[src/rtl/multicycle_ctrl_if.sv]
// Control bus between the multicycle MIPS controller and its datapath.
// The controller (master) receives the opcode and memory handshake and
// drives every control strobe plus the retired-instruction counter.
interface multicycle_ctrl_if #(
    parameter int CNT_W = 32
);
    logic [5:0]       op_code;
    logic             mem_ready;
    logic             PCWrite;
    logic             PCWriteCond;
    logic             IorD;
    logic             MemRead;
    logic             MemWrite;
    logic             IRWrite;
    logic             MemtoReg;
    logic             RegDst;
    logic             RegWrite;
    logic             ALUSrcA;
    logic [1:0]       ALUSrcB;
    logic [1:0]       ALUOp;
    logic [1:0]       PCSource;
    logic             illegal;
    logic [CNT_W-1:0] instr_count;

    modport master (
        input  op_code, mem_ready,
        output PCWrite, PCWriteCond, IorD, MemRead, MemWrite, IRWrite,
               MemtoReg, RegDst, RegWrite, ALUSrcA, ALUSrcB, ALUOp,
               PCSource, illegal, instr_count
    );

    modport slave (
        output op_code, mem_ready,
        input  PCWrite, PCWriteCond, IorD, MemRead, MemWrite, IRWrite,
               MemtoReg, RegDst, RegWrite, ALUSrcA, ALUSrcB, ALUOp,
               PCSource, illegal, instr_count
    );
endinterface

[src/rtl/multicycle_ctrl.sv]
// Multicycle MIPS control FSM: sequences fetch/decode/execute/memory/
// write-back for lw, sw, R-type, beq, addi and j on a shared-memory
// datapath, stalls on mem_ready, traps illegal opcodes and counts retires.
// Strobes are decoded from the state register (Moore) except IRWrite and
// PCWrite in FETCH, which follow mem_ready so the IR/PC load coincides
// with the memory completing.
module multicycle_ctrl #(
    parameter int CNT_W        = 32,
    parameter int ILLEGAL_HALT = 1
) (
    input  logic              clk,
    input  logic              rst,
    multicycle_ctrl_if.master bus
);
    localparam logic [5:0] OP_RTYPE = 6'd0;
    localparam logic [5:0] OP_J     = 6'd2;
    localparam logic [5:0] OP_BEQ   = 6'd4;
    localparam logic [5:0] OP_ADDI  = 6'd8;
    localparam logic [5:0] OP_LW    = 6'd35;
    localparam logic [5:0] OP_SW    = 6'd43;

    typedef enum logic [3:0] {
        S_IDLE     = 4'd0,
        S_FETCH    = 4'd1,
        S_DECODE   = 4'd2,
        S_MEMADR   = 4'd3,
        S_MEMRD    = 4'd4,
        S_MEMWB    = 4'd5,
        S_MEMWR    = 4'd6,
        S_RTYPE_EX = 4'd7,
        S_RTYPE_WB = 4'd8,
        S_BEQ_EX   = 4'd9,
        S_ADDI_EX  = 4'd10,
        S_ADDI_WB  = 4'd11,
        S_JUMP     = 4'd12,
        S_TRAP     = 4'd13
    } state_t;

    state_t           state_q, state_d;
    logic [CNT_W-1:0] count_q, count_d;
    logic             retire_s;

    // State and retire counter registers; reset returns to IDLE immediately.
    always_ff @(posedge clk or posedge rst) begin
        if (rst) begin
            state_q <= S_IDLE;
            count_q <= {CNT_W{1'b0}};
        end else begin
            state_q <= state_d;
            count_q <= count_d;
        end
    end

    // Next-state, retire detection and control strobe decode.
    always_comb begin
        state_d         = state_q;
        retire_s        = 1'b0;
        bus.PCWrite     = 1'b0;
        bus.PCWriteCond = 1'b0;
        bus.IorD        = 1'b0;
        bus.MemRead     = 1'b0;
        bus.MemWrite    = 1'b0;
        bus.IRWrite     = 1'b0;
        bus.MemtoReg    = 1'b0;
        bus.RegDst      = 1'b0;
        bus.RegWrite    = 1'b0;
        bus.ALUSrcA     = 1'b0;
        bus.ALUSrcB     = 2'b00;
        bus.ALUOp       = 2'b00;
        bus.PCSource    = 2'b00;
        bus.illegal     = 1'b0;
        case (state_q)
            S_IDLE: begin
                state_d = S_FETCH;
            end
            S_FETCH: begin
                bus.MemRead = 1'b1;
                bus.ALUSrcB = 2'b01;
                bus.IRWrite = bus.mem_ready;
                bus.PCWrite = bus.mem_ready;
                if (bus.mem_ready) begin
                    state_d = S_DECODE;
                end else begin
                    state_d = S_FETCH;
                end
            end
            S_DECODE: begin
                bus.ALUSrcB = 2'b11;
                case (bus.op_code)
                    OP_LW, OP_SW: state_d = S_MEMADR;
                    OP_RTYPE:     state_d = S_RTYPE_EX;
                    OP_BEQ:       state_d = S_BEQ_EX;
                    OP_ADDI:      state_d = S_ADDI_EX;
                    OP_J:         state_d = S_JUMP;
                    default:      state_d = S_TRAP;
                endcase
            end
            S_MEMADR: begin
                bus.ALUSrcA = 1'b1;
                bus.ALUSrcB = 2'b10;
                // Only lw/sw reach here; the IR still holds the same opcode.
                if (bus.op_code == OP_LW) begin
                    state_d = S_MEMRD;
                end else begin
                    state_d = S_MEMWR;
                end
            end
            S_MEMRD: begin
                bus.MemRead = 1'b1;
                bus.IorD    = 1'b1;
                if (bus.mem_ready) begin
                    state_d = S_MEMWB;
                end else begin
                    state_d = S_MEMRD;
                end
            end
            S_MEMWB: begin
                bus.RegWrite = 1'b1;
                bus.MemtoReg = 1'b1;
                retire_s     = 1'b1;
                state_d      = S_FETCH;
            end
            S_MEMWR: begin
                bus.MemWrite = 1'b1;
                bus.IorD     = 1'b1;
                if (bus.mem_ready) begin
                    retire_s = 1'b1;
                    state_d  = S_FETCH;
                end else begin
                    state_d  = S_MEMWR;
                end
            end
            S_RTYPE_EX: begin
                bus.ALUSrcA = 1'b1;
                bus.ALUOp   = 2'b10;
                state_d     = S_RTYPE_WB;
            end
            S_RTYPE_WB: begin
                bus.RegWrite = 1'b1;
                bus.RegDst   = 1'b1;
                retire_s     = 1'b1;
                state_d      = S_FETCH;
            end
            S_BEQ_EX: begin
                bus.ALUSrcA     = 1'b1;
                bus.ALUOp       = 2'b01;
                bus.PCWriteCond = 1'b1;
                bus.PCSource    = 2'b01;
                retire_s        = 1'b1;
                state_d         = S_FETCH;
            end
            S_ADDI_EX: begin
                bus.ALUSrcA = 1'b1;
                bus.ALUSrcB = 2'b10;
                state_d     = S_ADDI_WB;
            end
            S_ADDI_WB: begin
                bus.RegWrite = 1'b1;
                retire_s     = 1'b1;
                state_d      = S_FETCH;
            end
            S_JUMP: begin
                bus.PCWrite  = 1'b1;
                bus.PCSource = 2'b10;
                retire_s     = 1'b1;
                state_d      = S_FETCH;
            end
            S_TRAP: begin
                bus.illegal = 1'b1;
                if (ILLEGAL_HALT != 0) begin
                    state_d = S_TRAP;
                end else begin
                    state_d = S_FETCH;
                end
            end
            default: begin
                state_d = S_IDLE;
            end
        endcase
    end

    // Retire counter increments on the edge leaving a retire state, wrapping.
    always_comb begin
        if (retire_s) begin
            count_d = count_q + {{(CNT_W-1){1'b0}}, 1'b1};
        end else begin
            count_d = count_q;
        end
    end

    assign bus.instr_count = count_q;
endmodule

[src/flat_wrapper.sv]
// flat-port wrapper written by rule: the top's interface ports become plain ports
module multicycle_ctrl_flat 
#(
    parameter int CNT_W        = 32,
    parameter int ILLEGAL_HALT = 1
)
  (clk, rst, bus_op_code, bus_mem_ready, bus_PCWrite, bus_PCWriteCond, bus_IorD, bus_MemRead, bus_MemWrite, bus_IRWrite, bus_MemtoReg, bus_RegDst, bus_RegWrite, bus_ALUSrcA, bus_ALUSrcB, bus_ALUOp, bus_PCSource, bus_illegal, bus_instr_count);
  multicycle_ctrl_if #(.CNT_W(CNT_W)) bus_i ();
  input  logic clk;
  input  logic rst;
  input wire logic [$bits(bus_i.op_code)-1:0] bus_op_code;
  input wire logic [$bits(bus_i.mem_ready)-1:0] bus_mem_ready;
  output wire logic [$bits(bus_i.PCWrite)-1:0] bus_PCWrite;
  output wire logic [$bits(bus_i.PCWriteCond)-1:0] bus_PCWriteCond;
  output wire logic [$bits(bus_i.IorD)-1:0] bus_IorD;
  output wire logic [$bits(bus_i.MemRead)-1:0] bus_MemRead;
  output wire logic [$bits(bus_i.MemWrite)-1:0] bus_MemWrite;
  output wire logic [$bits(bus_i.IRWrite)-1:0] bus_IRWrite;
  output wire logic [$bits(bus_i.MemtoReg)-1:0] bus_MemtoReg;
  output wire logic [$bits(bus_i.RegDst)-1:0] bus_RegDst;
  output wire logic [$bits(bus_i.RegWrite)-1:0] bus_RegWrite;
  output wire logic [$bits(bus_i.ALUSrcA)-1:0] bus_ALUSrcA;
  output wire logic [$bits(bus_i.ALUSrcB)-1:0] bus_ALUSrcB;
  output wire logic [$bits(bus_i.ALUOp)-1:0] bus_ALUOp;
  output wire logic [$bits(bus_i.PCSource)-1:0] bus_PCSource;
  output wire logic [$bits(bus_i.illegal)-1:0] bus_illegal;
  output wire logic [$bits(bus_i.instr_count)-1:0] bus_instr_count;
  assign bus_i.op_code = bus_op_code;
  assign bus_i.mem_ready = bus_mem_ready;
  assign bus_PCWrite = bus_i.PCWrite;
  assign bus_PCWriteCond = bus_i.PCWriteCond;
  assign bus_IorD = bus_i.IorD;
  assign bus_MemRead = bus_i.MemRead;
  assign bus_MemWrite = bus_i.MemWrite;
  assign bus_IRWrite = bus_i.IRWrite;
  assign bus_MemtoReg = bus_i.MemtoReg;
  assign bus_RegDst = bus_i.RegDst;
  assign bus_RegWrite = bus_i.RegWrite;
  assign bus_ALUSrcA = bus_i.ALUSrcA;
  assign bus_ALUSrcB = bus_i.ALUSrcB;
  assign bus_ALUOp = bus_i.ALUOp;
  assign bus_PCSource = bus_i.PCSource;
  assign bus_illegal = bus_i.illegal;
  assign bus_instr_count = bus_i.instr_count;
  multicycle_ctrl #(.CNT_W(CNT_W), .ILLEGAL_HALT(ILLEGAL_HALT)) u_core (.clk(clk), .rst(rst), .bus(bus_i));
endmodule
[config.mk]
export PLATFORM = ihp-sg13g2
export DESIGN_NAME = multicycle_ctrl_flat
export DESIGN_NICKNAME = d
export VERILOG_FILES = /design/src/rtl/multicycle_ctrl_if.sv /design/src/rtl/multicycle_ctrl.sv /design/src/flat_wrapper.sv
export SDC_FILE = /design/constraint.sdc
export NUM_CORES = 1
export LEC_CHECK = 0
export ABC_AREA = 1
export BUFFER_PORTS_ARGS = -buffer_cell sg13g2_buf_1
export CORE_UTILIZATION = 45
export CTS_CLUSTER_DIAMETER = 80
export DETAILED_ROUTE_END_ITERATION = 8
export GPL_ROUTABILITY_DRIVEN = 0
export PLACE_DENSITY = 0.69
export SKIP_CTS_REPAIR_TIMING = 1
export SYNTH_ARGS = -nofsm -noshare
export SYNTH_HDL_FRONTEND = slang
export SYNTH_SLANG_ARGS = --single-unit
export TNS_END_PERCENT = 20
[constraint.sdc]
create_clock -name clk -period 1.7 [get_ports clk]
set_input_delay 0.17 -clock clk [delete_from_list [all_inputs] [get_ports clk]]
set_output_delay 0.17 -clock clk [all_outputs]
set_load 0.01 [all_outputs]
==> Word level (Yosys, flattened, before mapping) <==
Index checks and enable logic that the tools add are counted.
{ "totals": {"regBits": 36, "out_inout_bits": 49, "elab_cells": 53} }
{ "op_classes": {"addsub": 1, "eq_ne": 18, "mux": 22, "n_reduce_logical": 10} }
{ "op_table": {"columns": ["cell", "n"], "rows": [
  ["4-bit one-hot mux with 9 select lines", 1],
  ["32-bit by 1-bit adder with 32-bit output, second input constant", 1],
  ["4-bit equality test, second input constant", 6],
  ["4-bit one-hot mux with 5 select lines", 1],
  ["4-bit by 3-bit equality test with 1-bit output, second input constant", 4],
  ["6-bit equality test, second input constant", 2],
  ["1-bit 2-to-1 mux", 12],
  ["4-bit by 2-bit equality test with 1-bit output, second input constant", 2],
  ["2-bit one-hot mux with 2 select lines", 2],
  ["2-bit OR reduction", 4],
  ["6-bit by 2-bit equality test with 1-bit output, second input constant", 1],
  ["6-bit by 3-bit equality test with 1-bit output, second input constant", 1],
  ["6-bit by 4-bit equality test with 1-bit output, second input constant", 1],
  ["6-bit zero test", 1],
  ["2-bit one-hot mux with 3 select lines", 1],
  ["6-bit OR reduction", 1],
  ["5-bit OR reduction", 1],
  ["4-bit by 1-bit equality test with 1-bit output, second input constant", 1],
  ["4-bit zero test", 1],
  ["2-bit 2-to-1 mux", 2],
  ["1-bit one-hot mux with 2 select lines", 2],
  ["4-bit OR reduction", 1],
  ["3-bit 2-to-1 mux", 1],
  ["3-bit OR reduction", 1]
]} }

==> Longest topological paths before layout <==
Gate-level depths: netlist of run 1.
{ "logic_depth": {"depth_word": 4, "mapped_depth": 11, "mapped_depth_nobuf": 11} }

==> Least setup slack after synthesis of run 1 <==
No wires, ideal clock.
{ "synth_timing": {"kind": "flip-flop to flip-flop", "start": "reg u_core.state_q[0]", "end": "reg u_core.count_q[30], in the netlist u_core.bus.instr_count[30]", "arrival_ns": 1.333, "required_time_ns": 1.582, "slack_ns": 0.249, "stages_incl_launch_ff": 10, "n_path_buf": 0, "period_less_slack_ns": 1.451, "path_cell_list": "dfrbpq_1 > xnor2_1 > nand2_1 > nand3_1 > nor2_2 > nor3_2 > nand4_1 > nor3_2 > nand3_1 > nor2b_1"} }
{ "synth_via": {"elab_chain_len": 3} }
{ "synth_lines": {"columns": ["element", "line_no", "text"], "rows": [
  ["start: declaration", "multicycle_ctrl.sv:39", "state_t state_q, state_d;"],
  ["start signal: assignment", "multicycle_ctrl.sv:49", "state_q <= state_d;"],
  ["4-bit by 3-bit equality test with 1-bit output or 4-bit equality test (tied branches)", "multicycle_ctrl.sv:72", "case (state_q)"],
  ["5-bit OR reduction (no source line)", null, null],
  ["1-bit one-hot mux with 2 select lines *", "multicycle_ctrl.sv:72", null],
  ["end signal: assignment", "multicycle_ctrl.sv:47", "count_q <= {CNT_W{1'b0}};"],
  ["end signal: assignment", "multicycle_ctrl.sv:50", "count_q <= count_d;"],
  ["end: declaration", "multicycle_ctrl.sv:40", "logic [CNT_W-1:0] count_q, count_d;"]
]} }
Every way passes the cells marked *; elsewhere a longest branch is shown, timed or not.
A chain may end at the register's enable or synchronous reset.

==> Worst setup path in the final report of run 1 <==
{ "layout_timing": {"start": "reg u_core.state_q[0]", "end": "reg u_core.count_q[13], in the netlist u_core.bus.instr_count[13]"} }
The elaborated chain is that of the path after synthesis.

==> results of run 1 <==
[state kept, by name, indices dropped and copies added (netlist names)]
name / cells
u_core.bus.instr_count: 32
u_core.state_q: 4
[area by class of cell]
| class | count | area share, % |
|---|---|---|
| sequential | 36 | 43.8 |
| multi-input combinational | 150 | 35.2 |
| timing repair buffer | 66 | 11.9 |
| inverter | 36 | 5.32 |
| clock buffer | 9 | 3.25 |
| clock inverter | 4 | 0.541 |
[layer usage]
| metal | up-vias | global-route usage [%] | share of wire, % |
|---|---|---|---|
| Metal1 | 889 | - | - |
| Metal2 | 692 | 15.5 | 56 |
| Metal4 | 0 | 0 | 0.87 |
| Metal3 | 19 | 8.84 | 43 |
| Metal5 | - | 0 | 0 |
[metrics by stage]
step	worst slack, ps	util [%]
after floorplan	249	-
after global placement	264	53.9
after detailed placement	268	53.9
after CTS	254	56.0
after global routing	107	56.0
final	273	56.0
[power groups by stage]
stage	registers, µW	clock network, µW	logic (µW)
final	1390	393	601
after global routing	1410	438	686
after CTS	1390	401	613
after detailed placement	1410	0	610
after global placement	1400	0	611
after floorplan	1400	0	393
[kinds of logic after synthesis]
| logic type | after synthesis | synth area share (%) |
|---|---|---|
| buffers and inverters | 38 | 6.71 |
| and+or+nand+nor | 111 | 27.6 |
| AOI/OAI and AO/OA | 17 | 4.53 |
| DFF | 36 | 51.8 |
| xor gates and xnor gates | 22 | 9.37 |
[cells in the final DEF (no fill, tap or decap), drive strengths merged]
cell type  synthesis  layout
buf                2      75
xor2               8       8
inv               36      40
and2               4       4
o21ai              5       5
nor2b              7       7
xnor2             14      14
nor4               5       5
a21oi             12      12
nand2             33      33
nand3b             1       1
nand3             10      10
nand4              3       3
nor2              33      33
dfrbpq            36      36
nor3              14      14
or2                1       1
[how the worst max path moves through the flow]
stage	cells after the start	slack (ps)	end	startpoint
6_report	10	270	u_core.bus.instr_count[13]	u_core.state_q[0]
2_1_floorplan	9	250	u_core.bus.instr_count[30]	u_core.state_q[0]
4_1_cts	10	250	u_core.bus.instr_count[13]	u_core.state_q[0]
5_1_grt	11	110	u_core.bus.instr_count[31]	u_core.state_q[0]
3_5_place_dp	10	270	u_core.bus.instr_count[13]	u_core.state_q[0]
3_3_place_gp	11	260	u_core.bus.instr_count[31]	u_core.state_q[0]
==> flow_metrics.py, run 1 <==
metrics = {
    "clock_network": {
        "cts.sinks": 36,
        "cts_tree": "built",
        "clockBufferDepth": 2,
        "clkTransAtPathRegs_ps": 40,
        "cts_root_buffer": "buf_4",
        "cts-buffers-inserted": 9,
        "h-tree-depth": 3,
        "clk_latency_ps": 220,
    },
    "floorplan": {
        "start_util_pct": 47.4,
        "die_width_um": 122,
        "die_area_um2": 14900,
        "die_h_um": 122,
        "rows": 22,
        "core_area_um2": 7190,
        "pin_count": 58,
        "num_tap_cells": 0,
    },
    "pwr": {
        "pwr-share-clk_pct": 16.5,
        "power.internal_uw": 1730,
        "power_leakage_uw": 0.211,
        "total_power_uw": 2380,
        "vdd_drop_max_v": 0.00652,
        "power.switching_uw": 653,
        "p_seq_share_pct": 58.3,
        "powerDensity_nw_per_um2": 592,
        "power.share.combinational_pct": 25.2,
        "p_sw_share_pct": 27.4,
    },
    "synth": {
        "synth.yosys.warnings": 1,
        "syn_nets": 233,
        "synth_top_area_cell": "dfrbpq_1",
        "ys_ff_latch": 36,
        "yosysMostFrequentCell": "dfrbpq_1",
        "syn_area_um2": 3410,
        "synth_ff_type": "dfrbpq_1",
        "synth_area_per_cell_um2": 15.2,
        "synth_cell_types": 22,
        "synth_top_area_share_pct": 51.8,
        "seq_area_frac_synth_pct": 51.8,
        "syn_inst": 224,
        "synth.area.top_cells": "dfrbpq_1 52%, nand2_1 6.6%, nor2_1 6.2%, xnor2_1 6.0%, inv_1 5.4%",
        "synthTopCellsByCount": "36 x dfrbpq_1, 34 x inv_1, 31 x nand2_1",
    },
    "global_route": {
        "antenna_found_initial": 0,
        "grt_pass1_wl_mm": 9.81,
        "grt_usage_pct": 5.88,
        "grt_pass1_vias": 1664,
        "overflow": 0,
        "grt_max_degree": 9,
    },
    "drt": {
        "wirelength_mm": 5.83,
        "routed_via_density": 5.32,
        "dr_wl_metal3_mm": 2.52,
        "ant_nets": 0,
        "drc": 0,
        "wire_per_inst_um": 19.4,
        "wl_metal2_mm": 3.26,
        "first_pass_iters": 4,
        "dr_wl_metal4_um": 51,
        "first_iter_violations": 76,
        "num_vias": 1600,
    },
    "sta": {
        "fin_crit_ps": 1430,
        "hold_viol": 0,
        "fin_skew_ps": 6.03,
        "setup_viol": 0,
        "fin_tns_setup_ps": 0,
        "drv_fanout": 0,
        "fin_crit_sh_pct": 83.9,
        "worstMarginPinSlew_ps": 232,
        "grt_setup_unrepaired": "false",
        "drv_slew": 0,
        "slew_headroom_pct": 90.8,
        "fmax_mhz": 701,
        "hold_ws_ps": 240,
    },
    "worst_setup_path": {
        "worstPathMaxFanout": 7,
        "r2r_end": "u_core.bus.instr_count[13]",
        "endpoint_kind": "flop",
        "startpoint_type": "flop",
        "reg2reg_depth": 10,
        "cp_top_family": "simple AND/OR/NAND/NOR gates",
        "cp.required_ps": 1810,
        "slowest_stage": "dfrbpq_1",
        "slowest_delay_ps": 300,
        "path_cells": "inv_8 -> nor2_2 -> nand2_1 -> nand3_1 -> nor2_2 -> buf_1 -> nor2b_1 -> and2_1 -> nand3_1 -> nor2b_1",
        "r2r-start": "u_core.state_q[0]",
        "worst_ep_arrival_time_ps": 1540,
        "path_buf_inv": 2,
        "r2r_slack_ps": 270,
        "criticalPathCategory": "reg -> reg",
    },
    "finish": {
        "stdcell_count": 301,
        "nFillCells": 417,
        "antenna_cells": 0,
        "fin_area_um2": 4020,
        "multi_input_area_um2": 1420,
        "drive_gt1_share_pct": 6.31,
        "final-seq-area_um2": 1760,
        "syn_to_final_growth_pct": 18.1,
        "layout.nets": 308,
    },
    "flow_run": {
        "cap_violations": 0,
    },
    "placed_design": {
        "place_hpwl_mm": 4.81,
        "placedCellCount": 288,
        "port_buffers": 57,
        "placed_cell_area_um2": 3870,
    },
    "worst_hold_path": {
        "hp-class": "in -> async",
    },
    "outcome": {
        "status": "complete, no violations",
    },
}
Power figures use the tool's default switching activity.
==> run 2, diff against run 1 <==
clock period = 1.4 ns   (was 1.7 ns; I/O delays follow)
==> flow_metrics.py, run 2 (synthesized netlist as in run 1, its figures left out) <==
metrics = {
    "sta": {
        "slew_headroom_pct": 91.5,
        "fmax_mhz": 766,
        "fin_tns_setup_ps": 0,
        "grt_setup_unrepaired": "true",
        "fin_crit_sh_pct": 93.3,
        "hold_viol": 0,
        "fin_crit_ps": 1310,
        "setup_viol": 0,
        "drv_fanout": 0,
        "drv_slew": 0,
        "worstMarginPinSlew_ps": 214,
        "fin_skew_ps": 4.93,
    },
    "clock_network": {
        "clkTransAtPathRegs_ps": 40,
        "cts_tree": "built",
        "clockBufferDepth": 2,
        "h-tree-depth": 3,
        "clk_latency_ps": 220,
        "cts-buffers-inserted": 9,
        "cts_root_buffer": "buf_4",
        "cts.sinks": 36,
    },
    "drt": {
        "wire_per_inst_um": 18.7,
        "wirelength_mm": 6.22,
        "num_vias": 1631,
        "first_iter_violations": 68,
        "drc": 0,
        "first_pass_iters": 4,
        "ant_nets": 0,
        "routed_via_density": 4.91,
    },
    "finish": {
        "multi_input_area_um2": 1450,
        "largest_register_ff_count": 32,
        "antenna_cells": 0,
        "fin_area_um2": 4310,
        "final_common_cell": "buf_1",
        "drive_gt1_share_pct": 12.3,
        "final_cell_mix": "93 x buf_1, 38 x inv_1, 28 x nand2_1",
        "layout.nets": 336,
        "nFillCells": 409,
        "syn_to_final_growth_pct": 26.5,
        "utilization_pct": 60.0,
        "final-seq-area_um2": 1780,
    },
    "global_route": {
        "grt_usage_pct": 6.00,
        "grt_pass1_wl_mm": 9.91,
        "antenna_found_initial": 0,
        "grt_pass1_vias": 1699,
        "grt_max_degree": 9,
        "overflow": 0,
    },
    "worst_setup_path": {
        "cp_num_cells": 10,
        "critPathLaunch": "u_core.state_q[0]",
        "startpoint_type": "flop",
        "worstPathMaxFanout": 5,
        "slowest_stage": "dfrbpq_2",
        "reg2reg_depth": 10,
        "worst_ep_arrival_time_ps": 1410,
        "cp_top_family": "simple AND/OR/NAND/NOR gates",
        "r2r_slack_ps": 90,
        "r2r_end": "u_core.bus.instr_count[29]",
        "path_cells": "inv_8 -> nor2_2 -> nand2_2 -> nand3_1 -> nor2_2 -> nor3_2 -> nand4_1 -> nor3_2 -> buf_1 -> xor2_1",
        "endpoint": "u_core.bus.instr_count[29]",
        "criticalPathCategory": "reg -> reg",
        "cp.required_ps": 1500,
        "r2r-start": "u_core.state_q[0]",
        "slowest_delay_ps": 250,
        "endpoint_kind": "flop",
        "path_buf_inv": 2,
    },
    "pwr": {
        "powerDensity_nw_per_um2": 707,
        "power_leakage_uw": 0.197,
        "total_power_uw": 3050,
        "vdd_drop_max_v": 0.00604,
    },
    "floorplan": {
        "die_h_um": 122,
        "start_util_pct": 47.4,
        "pin_count": 58,
        "rows": 22,
        "core_area_um2": 7190,
        "num_tap_cells": 0,
        "die_width_um": 122,
        "die_area_um2": 14900,
    },
    "flow_run": {
        "cap_violations": 0,
    },
    "worst_hold_path": {
        "hp-class": "in -> reg",
    },
    "outcome": {
        "status": "complete, no violations",
    },
    "placed_design": {
        "placed_cell_area_um2": 4080,
        "port_buffers": 57,
        "place_hpwl_mm": 5.17,
    },
}
-- run 2: cell types whose count changed in the layout (fill, tap and decap cells not counted), moves of 3 or more --
cell and change:
dfrbpq_2 +10, dfrbpq_1 -10, nand2_1 -3, buf_1 +27
nand2_2 +3, buf_2 +4
-- run 2: power breakdown --
part / internal, µW / switching (µW) / total, µW
registers: 1600 / 73.8 / 1670
clock network: 268 / 239 / 506
logic: 346 / 525 / 872
-- run 2: worst min-delay path by stage --
stage / cells after the start / slack [ps] / start / end
3_3_place_gp: 1 / 280 / u_core.bus.instr_count[18] / u_core.bus.instr_count[18]
2_1_floorplan: 1 / 280 / u_core.bus.instr_count[11] / u_core.bus.instr_count[11]
5_1_grt: 4 / 240 / bus_op_code[2] / u_core.state_q[2]
4_1_cts: 4 / 220 / bus_op_code[2] / u_core.state_q[2]
3_5_place_dp: 2 / 290 / u_core.bus.instr_count[24] / u_core.bus.instr_count[24]
6_report: 4 / 220 / bus_op_code[2] / u_core.state_q[2]
-- run 2: worst register-to-register path: cells and delay by family, from the launching register on --
family	cells	stage delay [ps]
xor+xnor	1	90
buf+inv	2	160
flops	1	250
simple gates	7	680
-- run 2: cell type report --
cell class	instances	share of cell area, %
clock buffer	12	3.54
clock inverter	4	0.505
inverter	36	4.97
multi-input combinational	150	33.7
sequential	36	41.3
timing repair buffer	94	16.0
-- run 2: stage by stage --
step | worst slack (ps) | hold slack, ps | instances
after detailed placement | 33.2 | 287 | 312
final | 94.0 | 220 | 332
after global routing | -25.2 | 241 | 332
after floorplan | -33.8 | 281 | 224
after global placement | 65.3 | 279 | 312
after CTS | 16.7 | 215 | 328
-- run 2: layer usage --
metal   routed length [µm]  GRT usage [%]  share of wire (%)
Metal2                3450           15.5                 55
Metal3                2660           9.14                 43
Metal4                 114          0.129                1.8
Metal5                   0              0                  0
